## config.mk

```make
export PLATFORM = asap7
export DESIGN_NAME = vram_arbiter
export DESIGN_NICKNAME = d
export VERILOG_FILES = /design/src/rtl/vram_arb_pkg.sv /design/src/rtl/vram_arbiter.sv
export SDC_FILE = /design/constraint.sdc
export NUM_CORES = 1
export LEC_CHECK = 0
export BUFFER_PORTS_ARGS = -buffer_cell BUFx4_ASAP7_75t_R
export CAP_MARGIN = 15
export CORE_MARGIN = 1
export CORE_UTILIZATION = 50
export CORNER = TC
export DETAILED_ROUTE_END_ITERATION = 6
export GPL_ROUTABILITY_DRIVEN = 0
export PLACE_DENSITY_LB_ADDON = 0.2
export SLEW_MARGIN = 20
export SYNTH_ARGS = -nofsm -noshare
export SYNTH_HDL_FRONTEND = slang
export SYNTH_SLANG_ARGS = --single-unit
```

## constraint.sdc

```tcl
# times in ps, capacitances in fF
create_clock -name clk -period 700 [get_ports clk]
set_input_delay 105 -clock clk [delete_from_list [all_inputs] [get_ports clk]]
set_output_delay 105 -clock clk [all_outputs]
set_load 2 [all_outputs]
```

## src/rtl/vram_arb_pkg.sv

```systemverilog
// Shared types and default widths for the VRAM arbiter.
package vram_arb_pkg;

   localparam int unsigned ADDR_W_DEF       = 15;
   localparam int unsigned DATA_W_DEF       = 32;
   localparam int unsigned STARVE_LIMIT_DEF = 8;

   typedef enum logic [1:0] {IDLE, ACK, RECOVER} cpu_state_t;
   typedef enum logic [1:0] {GNT_NONE, GNT_DISP, GNT_CPU} grant_t;

endpackage

```

## src/rtl/vram_arbiter.sv

```systemverilog
// Arbitrates one single-port synchronous-read VRAM between display scanout
// (fixed priority) and a CPU bus slave, with a starvation guard for the CPU.
module vram_arbiter
   import vram_arb_pkg::*;
#(
   parameter int unsigned ADDR_W       = ADDR_W_DEF,
   parameter int unsigned DATA_W       = DATA_W_DEF,
   parameter int unsigned STARVE_LIMIT = STARVE_LIMIT_DEF
) (
   input  logic                  clk,
   input  logic                  reset_i,
   input  logic                  cpu_sel_i,
   input  logic                  cpu_wr_en_i,
   input  logic [DATA_W/8-1:0]   cpu_wr_mask_i,
   input  logic [ADDR_W-1:0]     cpu_address_in_i,
   input  logic [DATA_W-1:0]     cpu_data_in_i,
   output logic [DATA_W-1:0]     cpu_data_out_o,
   output logic                  cpu_ack_o,
   input  logic                  disp_req_i,
   input  logic [ADDR_W-1:0]     disp_addr_i,
   output logic                  disp_gnt_o,
   output logic                  disp_rvalid_o,
   output logic [DATA_W-1:0]     disp_rdata_o,
   output logic [ADDR_W-1:0]     mem_addr_o,
   output logic                  mem_wr_en_o,
   output logic [DATA_W/8-1:0]   mem_wr_mask_o,
   output logic [DATA_W-1:0]     mem_data_o,
   input  logic [DATA_W-1:0]     mem_data_i
);

   localparam int unsigned CNT_W = $clog2(STARVE_LIMIT + 1);

   cpu_state_t          r_state;
   logic [CNT_W-1:0]    r_starve;
   logic                r_ack_wr;
   logic                r_rvalid;
   logic [DATA_W-1:0]   r_cpu_hold;
   logic [DATA_W-1:0]   r_disp_hold;

   grant_t              w_grant;
   logic                w_cpu_elig;
   logic                w_force;

   // Grant decision; reset masks every grant so no write can slip through.
   always_comb begin
      w_cpu_elig = (r_state == IDLE) && cpu_sel_i;
      w_force    = w_cpu_elig && (r_starve == CNT_W'(STARVE_LIMIT));
      w_grant    = GNT_NONE;
      if (!reset_i) begin
         if (disp_req_i && !w_force) begin
            w_grant = GNT_DISP;
         end else if (w_cpu_elig) begin
            w_grant = GNT_CPU;
         end
      end
   end

   // Memory port follows the grant; idle cycles prefetch the display address.
   always_comb begin
      mem_addr_o    = disp_addr_i;
      mem_wr_en_o   = 1'b0;
      mem_wr_mask_o = '0;
      mem_data_o    = cpu_data_in_i;
      if (w_grant == GNT_CPU) begin
         mem_addr_o    = cpu_address_in_i;
         mem_wr_en_o   = cpu_wr_en_i;
         mem_wr_mask_o = cpu_wr_mask_i;
      end
   end

   assign disp_gnt_o = (w_grant == GNT_DISP);

   always_ff @(posedge clk or posedge reset_i) begin
      if (reset_i) begin
         r_state     <= IDLE;
         r_starve    <= '0;
         r_ack_wr    <= 1'b0;
         r_rvalid    <= 1'b0;
         r_cpu_hold  <= '0;
         r_disp_hold <= '0;
      end else begin
         r_rvalid <= (w_grant == GNT_DISP);
         if (r_rvalid) begin
            r_disp_hold <= mem_data_i;
         end
         if ((r_state == ACK) && !r_ack_wr) begin
            r_cpu_hold <= mem_data_i;
         end

         case (r_state)
            IDLE: begin
               if (w_grant == GNT_CPU) begin
                  r_state  <= ACK;
                  r_ack_wr <= cpu_wr_en_i;
               end
            end
            ACK:     r_state <= RECOVER;
            RECOVER: r_state <= IDLE;
            default: r_state <= IDLE;
         endcase

         if (w_grant == GNT_CPU) begin
            r_starve <= '0;
         end else if (w_cpu_elig) begin
            if (r_starve != CNT_W'(STARVE_LIMIT)) begin
               r_starve <= r_starve + CNT_W'(1);
            end
         end else begin
            r_starve <= '0;
         end
      end
   end

   // The BRAM output register supplies data in the response cycle; the hold
   // registers keep the read buses stable outside of it (and across write acks).
   assign cpu_ack_o      = (r_state == ACK);
   assign cpu_data_out_o = ((r_state == ACK) && !r_ack_wr) ? mem_data_i : r_cpu_hold;
   assign disp_rvalid_o  = r_rvalid;
   assign disp_rdata_o   = r_rvalid ? mem_data_i : r_disp_hold;

endmodule

```

==> results of run 1 <==
-- cell type report --
class | count | area [um^2] | area share, %
well taps | 72 | 2.10 | 3.06
clock inverters | 5 | 0.394 | 0.574
repair buffers | 160 | 16.4 | 23.9
flip-flops and latches | 72 | 27.3 | 39.8
multi-input cells | 186 | 18.2 | 26.5
clock buffers | 10 | 0.831 | 1.21
inverters | 5 | 0.248 | 0.361
tie cells | 72 | 3.15 | 4.59
-- cell usage after synthesis --
cell type	count	area, um^2
DFFASRHQNx1	72	27.3
AO21x1	43	3.76
BUFx2	41	2.99
NAND2x1	32	2.80
NOR2x1	32	2.80
OAI21x1	32	3.73
OA21x2	19	1.94
AND2x2	9	0.787
BUFx6f	7	1.02
AO21x2	4	0.408
INVx1	4	0.175
AND3x1	3	0.262
OR3x1	3	0.262
NAND2x2	2	0.292
XOR2x2	2	0.321
AND3x4	1	0.204
BUFx3	1	0.0875
INVx2	1	0.0583
NAND3x1	1	0.160
NOR2x2	1	0.146
OA211x2	1	0.117
OA31x2	1	0.219
TIEHIx1	1	0.0437
-- cell usage in the layout, fill, tap and decap left out, types with 9 or more instances in the layout --
cell,count
OA21x2,19
OAI21x1,32
AND2x2,9
NOR2x1,32
NAND2x1,32
AO21x1,43
DFFASRHQNx1,72
BUFx4,157
TIEHIx1,72
BUFx2,9
-- critical path: cells and delay by family, from the launching register on --
family                 cells  cell delay [ps]
and+or+nand+nor            2              132
buffers and inverters      3              116
DFF                        1               76
AOI/OAI and AO/OA          1               28
-- logic make-up (layout without fill, tap and decap cells) --
kind of cell,Yosys count,after routing,share of synthesized area [%]
XOR/XNOR,2,2,0.643
flip-flops,72,72,54.7
AND/OR/NAND/NOR,84,84,15.5
buffers and inverters,54,180,8.68
other,1,72,0.0877
AO/OA/AOI/OAI,100,100,20.4
-- metrics by stage --
step,cells,worst slack (ps),total power [uW],hold WS (ps)
after floorplan,384,248,242,58.7
after global placement,567,245,307,53.8
after detailed placement,567,241,309,54.2
after CTS,582,167,370,52.3
after global routing,582,148,381,53.6
final,582,170,368,51.6
-- how the worst max path moves through the flow --
| stage | to | cells after the start | slack, ps | start |
|---|---|---|---|---|
| 6_report | cpu_data_out_o[27] | 6 | 170 | r_state[0]$_DFFE_PP0P_ |
| 5_1_grt | cpu_data_out_o[27] | 6 | 148 | r_state[0]$_DFFE_PP0P_ |
| 4_1_cts | cpu_data_out_o[27] | 6 | 167 | r_state[0]$_DFFE_PP0P_ |
| 3_5_place_dp | cpu_data_out_o[27] | 6 | 241 | r_state[0]$_DFFE_PP0P_ |
| 3_3_place_gp | cpu_data_out_o[27] | 6 | 245 | r_state[0]$_DFFE_PP0P_ |
| 2_1_floorplan | mem_addr_o[10] | 5 | 248 | reset_i |
-- power groups by stage --
stage / logic, uW / clock network, uW / registers [uW]
finish: 151 / 63.5 / 153
global route: 158 / 67.8 / 154
CTS: 153 / 64.1 / 153
detailed placement: 152 / 0 / 157
global placement: 150 / 0 / 156
floorplan: 86.9 / 0 / 155
-- layer usage --
metal	vias to the layer above	track usage [%]
M3	281	15.7
M7	-	0
M6	0	0.347
M5	14	4.66
M1	1310	-
M2	1880	18.1
M4	115	6.27
-- registers in the layout, indices dropped and copies added (netlist names) --
name and count:
r_disp_hold 32, r_state 2, r_starve 4, r_ack_wr 1
r_cpu_hold 32, disp_rvalid_o 1
==> results.sh, run 1 <==
export IMPL_antenna_left=0
export IMPL_hold_path_class="register to register"
export IMPL_ys_types=23
export IMPL_syn_avg_cell_area_um2=0.159
export IMPL_critPathSlowestCell="AND3x1"
export IMPL_insertion_delay_ps=63
export IMPL_min_period_ps=530
export IMPL_drt_initial_drc_count=90
export IMPL_routed_via_density=6.19
export IMPL_ys_ff_latch=72
export IMPL_whs_endpoint="r_disp_hold[27]$_DFF_PP0_"
export IMPL_clock_path_buffers=2
export IMPL_totalWireLength_um=1060
export IMPL_finalSetupTns_ps=0
export IMPL_antennaDiodeCount=0
export IMPL_dieWidth_um=12.0
export IMPL_cts_setup_buffers=0
export IMPL_ctsResizeCount=0
export IMPL_ios=222
export IMPL_dr_pass1_iters=4
export IMPL_maxCapViolCount=0
export IMPL_switching_power_uw=122
export IMPL_power_frac_comb_pct=41.1
export IMPL_worstPathMaxFanout=40
export IMPL_reg2reg_depth=5
export IMPL_rows=36
export IMPL_worstMarginPinSlew_ps=222
export IMPL_fp_dieArea_um2=144
export IMPL_fillers=526
export IMPL_wl_m4_um=173
export IMPL_maxSlewViolCount=0
export IMPL_wl_m2_um=348
export IMPL_setup_viol=0
export IMPL_hold_violations=0
export IMPL_ff2ff_setup_slack_ps=361
export IMPL_cts_max_level=3
export IMPL_syn_area_um2=49.9
export IMPL_hold_depth=1
export IMPL_grt_total_usage_pct=8.98
export IMPL_numCtsBuffers=9
export IMPL_cpPeakStageDelay_ps=112
export IMPL_relSlewSlack_pct=30.7
export IMPL_seq_power_share_pct=41.6
export IMPL_holdCritStartpoint="r_disp_hold[27]$_DFF_PP0_"
export IMPL_drc=0
export IMPL_post_route_cell_area_um2=68.6
export IMPL_cellLeakagePower_uw=0.0492
export IMPL_drive_gt1_share_pct=42.5
export IMPL_rsz0062_at_grt="false"
export IMPL_wire_per_inst_um=1.82
export IMPL_grt_overflow=0
export IMPL_worstSetupStartpointType="register"
export IMPL_grt_pass1_wl_um=1710
export IMPL_timing_rr_end="r_cpu_hold[27]$_DFF_PP0_"
export IMPL_placed_area_um2=67.4
export IMPL_p_clk_share_pct=17.3
export IMPL_status="completed"
export IMPL_cp_cell_sequence="INVx1, AND3x1, BUFx6f, NOR2x1, AO21x1, BUFx4"
export IMPL_p_per_area_mw_per_mm2=5360
export IMPL_fin_crit_sh_pct=75.8
export IMPL_r2r_start="r_state[0]$_DFFE_PP0P_"
export IMPL_cellInternalPower_uw=246
export IMPL_grt_start_max_net_pins=74
export IMPL_io_buffers=157
export IMPL_core_area_um2=96.6
export IMPL_area_delta_synth_final_pct=37.6
export IMPL_start_util_pct=51.6
export IMPL_ir_worst_vdd_uv=2050
export IMPL_worst_setup_path_type="register to output port"
export IMPL_cts_root_buf="BUFx2"
export IMPL_crit_required_ps=595
export IMPL_max_freq_mhz=1890
export IMPL_cp_end_kind="output port"
export IMPL_utilization_pct=71.1
export IMPL_clkSinkCount=72
export IMPL_cp_arrival_ps=425
export IMPL_dpl_hpwl_um=844
export IMPL_seq_area_frac_synth_pct=54.7
export IMPL_tritoncts="done"
export IMPL_first_global_vias=3584
export IMPL_die_height_um=12.0
export IMPL_vias=3600
export IMPL_ys_warn_count=1
export IMPL_hold_buffers=0
export IMPL_wl_m3_um=458
export IMPL_nNetsFinal=609
export IMPL_netSwitchingFraction_pct=33.3
export IMPL_skew_ps=6.46
export IMPL_path_clk_slew_ps=36
export IMPL_highest_layer="M6"
export IMPL_synth_cells=313
(Power assumes the default switching activity.)
==> run 2: changes to the inputs <==
--- a/config.mk
+++ b/config.mk
@@ -8,7 +8,7 @@
 export BUFFER_PORTS_ARGS = -buffer_cell BUFx4_ASAP7_75t_R
 export CAP_MARGIN = 15
 export CORE_MARGIN = 1
-export CORE_UTILIZATION = 50
+export CORE_UTILIZATION = 42
 export CORNER = TC
 export DETAILED_ROUTE_END_ITERATION = 6
 export GPL_ROUTABILITY_DRIVEN = 0
==> constraint.sdc (replaced) <==
# times in ps, capacitances in fF
create_clock -name clk -period 480 [get_ports clk]
set_input_delay 72 -clock clk [delete_from_list [all_inputs] [get_ports clk]]
set_output_delay 72 -clock clk [all_outputs]
set_load 2 [all_outputs]
==> run 2 against run 1 <==
Against the previous run:
- clock-buffer cell count rose by 5
- combinational power rose by 46%
- worst hold slack got worse by 15 ps
- register-to-register slack got worse by 140 ps
- flip-flop and latch count is the same
==> results.sh, run 2 (same netlist as run 1, synthesis figures left out) <==
export IMPL_status="completed"
export IMPL_cts_setup_buffers=0
export IMPL_dpl_hpwl_um=844
export IMPL_drc=0
export IMPL_fp_dieArea_um2=166
export IMPL_grt_pass1_wl_um=1730
export IMPL_p_clk_share_pct=21.8
export IMPL_maxSlewViolCount=0
export IMPL_min_period_ps=416
export IMPL_fillers=604
export IMPL_dieWidth_um=12.9
export IMPL_seq_power_share_pct=39.3
export IMPL_seq_area_um2=27.3
export IMPL_wl_m2_um=348
export IMPL_critPathSlowestCell="DFFASRHQNx1"
export IMPL_p_per_area_mw_per_mm2=8160
export IMPL_start_util_pct=42.5
export IMPL_wl_m4_um=159
export IMPL_wl_m3_um=467
export IMPL_pre_cts_slack_ps=128
export IMPL_worst_slack_ps=63.7
export IMPL_post_route_cell_area_um2=69.6
export IMPL_cpPeakStageDelay_ps=81
export IMPL_area_delta_synth_final_pct=39.6
export IMPL_drt_initial_drc_count=97
export IMPL_io_buffers=157
export IMPL_cts_max_level=3
export IMPL_rsz0062_at_grt="false"
export IMPL_worstSetupStartpointType="register"
export IMPL_antenna_left=0
export IMPL_rows=40
export IMPL_max_freq_mhz=2400
export IMPL_setup_viol=0
export IMPL_numCtsBuffers=9
export IMPL_fin_crit_sh_pct=86.7
export IMPL_switching_power_uw=174
export IMPL_total_power_uw=568
export IMPL_ios=222
export IMPL_cellLeakagePower_uw=0.0504
export IMPL_skew_ps=3.44
export IMPL_die_height_um=12.9
export IMPL_ir_worst_vdd_uv=4920
export IMPL_worstMarginPinSlew_ps=237
export IMPL_cp_end_kind="output port"
export IMPL_finalSetupTns_ps=0
export IMPL_grt_overflow=0
export IMPL_multi_input_area_um2=18.2
export IMPL_routed_via_density=6.02
export IMPL_cts_root_buf="BUFx4"
export IMPL_grt_start_max_net_pins=73
export IMPL_cellInternalPower_uw=394
export IMPL_path_clk_slew_ps=22
export IMPL_worst_setup_path_type="register to output port"
export IMPL_placed_area_um2=67.8
export IMPL_insertion_delay_ps=61
export IMPL_netSwitchingFraction_pct=30.7
export IMPL_hold_slack_ps=36.3
export IMPL_nNetsFinal=611
export IMPL_crit_required_ps=408
export IMPL_dr_pass1_iters=2
export IMPL_clock_path_buffers=2
export IMPL_worstPathMaxFanout=22
export IMPL_totalWireLength_um=1070
export IMPL_clkSinkCount=72
export IMPL_cp_cell_sequence="NAND2x2, OA31x2, NOR2x2, AO21x2, BUFx4"
export IMPL_power_frac_comb_pct=38.9
export IMPL_first_global_vias=3486
export IMPL_mostFrequentLayoutCell="BUFx4"
export IMPL_ctsResizeCount=0
export IMPL_tritoncts="done"
export IMPL_wire_per_inst_um=1.80
export IMPL_grt_total_usage_pct=8.03
export IMPL_hold_path_class="input pin to register"
export IMPL_relSlewSlack_pct=25.9
export IMPL_vias=3568
export IMPL_hold_violations=0
export IMPL_crit_family="compound AO/OA/AOI/OAI gates"
export IMPL_final_cell_mix="BUFx4, DFFASRHQNx1, TIEHIx1"
export IMPL_path_buf_inv=1
export IMPL_core_area_um2=117
export IMPL_reg_largest_list="r_cpu_hold: 32 flops, r_disp_hold: 32 flops, r_starve: 4 flops"
export IMPL_hold_buffers=0
export IMPL_maxCapViolCount=0
export IMPL_antennaDiodeCount=0
export IMPL_drive_gt1_share_pct=42.9
export IMPL_cp_arrival_ps=344
-- run 2: through the flow --
stage,cells,utilization [%]
detailed placement,577,57.8
floorplan,384,-
global placement,577,57.8
CTS,593,59.4
finish,593,59.4
global route,593,59.4
-- run 2: power by group through the flow --
stage	sequential, uW	combinational (uW)	clock, uW
2_1_floorplan	226	127	0
3_3_place_gp	227	221	0
3_5_place_dp	228	222	0
4_1_cts	224	223	127
5_1_grt	225	231	133
6_report	223	221	124
-- run 2: final cells by class --
type	instances	area share, %
clock buffers	15	2.47
clock inverters	1	0.126
inverters	5	0.356
multi-input cells	186	26.2
flip-flops and latches	72	39.2
well taps	80	3.35
tie cells	72	4.52
repair buffers	162	23.8
-- run 2: worst paths after layout --
path | to | cells past startpoint | slack [ps] | startpoint
max in group asynchronous | r_disp_hold[19]$_DFF_PP0_ | 3 | 334 | reset_i
setup / recovery | mem_addr_o[13] | 5 | 64 | r_starve[1]$_DFFE_PP0P_
min in group asynchronous | r_starve[0]$_DFFE_PP0P_ | 3 | 77 | reset_i
setup reg to reg | r_ack_wr$_DFFE_PP0P_ | 4 | 221 | r_starve[1]$_DFFE_PP0P_
hold reg to reg | r_disp_hold[26]$_DFF_PP0_ | 1 | 53 | r_disp_hold[26]$_DFF_PP0_
hold / removal | r_disp_hold[17]$_DFF_PP0_ | 3 | 36 | mem_data_i[17]
-- run 2: worst min-delay path, stage by stage --
cell	delay [ps]
BUFx4	22
NAND2x1	11
OAI21x1	9
-- run 2: per-layer routing --
layer | vias up | part of all wire (%) | global-route usage (%)
M3 | 247 | 44 | 14.5
M5 | 14 | 8.5 | 4.22
M7 | - | 0 | 0
M4 | 136 | 15 | 5.44
M1 | 1315 | - | -
M2 | 1856 | 33 | 15.9
M6 | 0 | 0.19 | 0.264
==> run 3: changes to the inputs <==
--- a/config.mk
+++ b/config.mk
@@ -8,12 +8,11 @@
 export BUFFER_PORTS_ARGS = -buffer_cell BUFx4_ASAP7_75t_R
 export CAP_MARGIN = 15
 export CORE_MARGIN = 1
-export CORE_UTILIZATION = 42
+export CORE_UTILIZATION = 40
 export CORNER = TC
 export DETAILED_ROUTE_END_ITERATION = 6
 export GPL_ROUTABILITY_DRIVEN = 0
 export PLACE_DENSITY_LB_ADDON = 0.2
-export SLEW_MARGIN = 20
 export SYNTH_ARGS = -nofsm -noshare
 export SYNTH_HDL_FRONTEND = slang
 export SYNTH_SLANG_ARGS = --single-unit
==> run 3 against run 2 <==
Against the previous run:
- non-clock buffer count decreased by 1
- clock-buffer cell count unchanged
- worst hold slack got worse by 0.82 ps
- via count decreased by 0.11%
- register-to-register slack got worse by 9 ps
- clock skew increased by 0.71 ps
- critical endpoint is now cpu_data_out_o[2]
- total power increased by 0.80%
- worst setup slack got worse by 9.0 ps
- clock power increased by 3%
- largest power group unchanged
==> results.sh, run 3 (same netlist as run 1, synthesis figures left out) <==
export IMPL_pre_cts_slack_ps=128
export IMPL_antenna_left=0
export IMPL_drive_gt1_share_pct=42.8
export IMPL_worst_slack_ps=54.7
export IMPL_die_height_um=13.2
export IMPL_fp_dieArea_um2=173
export IMPL_clkSinkCount=72
export IMPL_drc=0
export IMPL_highest_layer="M6"
export IMPL_critPathSlowestCell="DFFASRHQNx1"
export IMPL_worstSetupStartpointType="register"
export IMPL_worst_setup_path_type="register to output port"
export IMPL_numCtsBuffers=9
export IMPL_worstPathMaxFanout=64
export IMPL_start_util_pct=40.5
export IMPL_grt_overflow=0
export IMPL_mostFrequentLayoutCell="BUFx4"
export IMPL_rsz0062_at_grt="false"
export IMPL_cts_setup_buffers=0
export IMPL_grt_total_usage_pct=7.79
export IMPL_min_period_ps=425
export IMPL_reg_largest_list="r_cpu_hold: 32 flops, r_disp_hold: 32 flops, r_starve: 4 flops"
export IMPL_cpPeakStageDelay_ps=73
export IMPL_fin_crit_sh_pct=88.6
export IMPL_fillers=644
export IMPL_totalWireLength_um=1080
export IMPL_ff2ff_setup_slack_ps=212
export IMPL_maxSlewViolCount=0
export IMPL_seq_area_um2=27.3
export IMPL_ctsResizeCount=0
export IMPL_worstMarginPinSlew_ps=227
export IMPL_final_cell_mix="BUFx4, DFFASRHQNx1, TIEHIx1"
export IMPL_crit_required_ps=408
export IMPL_ir_worst_vdd_uv=4650
export IMPL_drt_initial_drc_count=61
export IMPL_tritoncts="done"
export IMPL_maxCapViolCount=0
export IMPL_wl_m2_um=378
export IMPL_dpl_hpwl_um=837
export IMPL_max_freq_mhz=2350
export IMPL_antennaDiodeCount=0
export IMPL_cp_startpoint="r_state[0]$_DFFE_PP0P_"
export IMPL_cts_root_buf="BUFx4"
export IMPL_cp_end_kind="output port"
export IMPL_multi_input_area_um2=18.2
export IMPL_cp_arrival_ps=353
export IMPL_path_buf_inv=3
export IMPL_clock_path_buffers=2
export IMPL_nNetsFinal=610
export IMPL_wl_m4_um=154
export IMPL_timing_rr_end="r_cpu_hold[10]$_DFF_PP0_"
export IMPL_wl_m3_um=468
export IMPL_setup_viol=0
export IMPL_hold_violations=0
export IMPL_relSlewSlack_pct=29.1
export IMPL_dieWidth_um=13.2
export IMPL_finalSetupTns_ps=0
export IMPL_cts_max_level=3
export IMPL_status="completed"
export IMPL_p_per_area_mw_per_mm2=8210
export IMPL_routed_via_density=6.00
export IMPL_cp_depth=6
export IMPL_path_clk_slew_ps=24
export IMPL_skew_ps=4.15
export IMPL_dr_pass1_iters=3
export IMPL_rows=41
export IMPL_r2r_start="r_state[0]$_DFFE_PP0P_"
export IMPL_cp_cell_sequence="INVx1, AND3x1, BUFx6f, NOR2x1, AO21x1, BUFx4"
export IMPL_grt_start_max_net_pins=73
export IMPL_first_global_vias=3553
export IMPL_hold_path_class="input pin to register"
export IMPL_reg2reg_depth=5
export IMPL_cellLeakagePower_uw=0.0504
export IMPL_area_delta_synth_final_pct=39.7
export IMPL_endpoint="cpu_data_out_o[2]"
export IMPL_grt_pass1_wl_um=1770
export IMPL_io_buffers=157
export IMPL_crit_family="buffers and inverters"
export IMPL_wire_per_inst_um=1.82
export IMPL_utilization_pct=56.6
export IMPL_insertion_delay_ps=61
export IMPL_total_power_uw=572
export IMPL_core_area_um2=123
export IMPL_ios=222
export IMPL_hold_buffers=0
export IMPL_vias=3564
[run 3: cell types whose count changed in the layout (fill, tap and decap cells not counted)]
cell	previous run	this run
BUFx2	3	2
BUFx3	3	2
BUFx8	1	2
INVx3	0	1
INVx4	1	0
[run 3: cell type report]
class	count	share of cell area (%)
sequential	72	39.2
clock buffer	15	2.62
timing repair buffer	161	23.7
tap	82	3.43
multi-input combinational	186	26.1
inverter	5	0.356
tie	72	4.52
clock inverter	1	0.105
[run 3: how the worst min path moves through the flow]
stage          cells past startpoint                         to  slack [ps]                 startpoint
2_1_floorplan                      1  r_disp_hold[19]$_DFF_PP0_          59  r_disp_hold[19]$_DFF_PP0_
6_report                           3  r_disp_hold[17]$_DFF_PP0_          36             mem_data_i[17]
4_1_cts                            3   r_disp_hold[4]$_DFF_PP0_          35              mem_data_i[4]
3_5_place_dp                       1  r_disp_hold[15]$_DFF_PP0_          54  r_disp_hold[15]$_DFF_PP0_
3_3_place_gp                       1  r_disp_hold[20]$_DFF_PP0_          54  r_disp_hold[20]$_DFF_PP0_
5_1_grt                            3   r_disp_hold[4]$_DFF_PP0_          32              mem_data_i[4]
[run 3: tightest hold or removal path, cell delays in order]
cell	delay [ps]
BUFx4	22
NAND2x1	11
OAI21x1	9
[run 3: through the flow]
step	cell area (um^2)	hold WS (ps)	cells
after floorplan	53.0	58.7	384
after global placement	67.8	53.8	578
after detailed placement	67.8	54.3	578
after CTS	69.7	34.6	594
after global routing	69.7	32.0	594
final	69.7	35.5	594
[run 3: power breakdown]
group          internal, uW  switching (uW)  leakage, uW
clock                  69.7            58.8      0.00238
sequential              204            19.6       0.0121
combinational           125            95.9       0.0360
total                   398             174       0.0504
[run 3: routing by layer]
| metal | vias up | GRT usage, % |
|---|---|---|
| M7 | - | 0 |
| M6 | 0 | 0.427 |
| M1 | 1313 | - |
| M5 | 20 | 3.67 |
| M2 | 1852 | 15.9 |
| M3 | 260 | 13.7 |
| M4 | 119 | 5.50 |
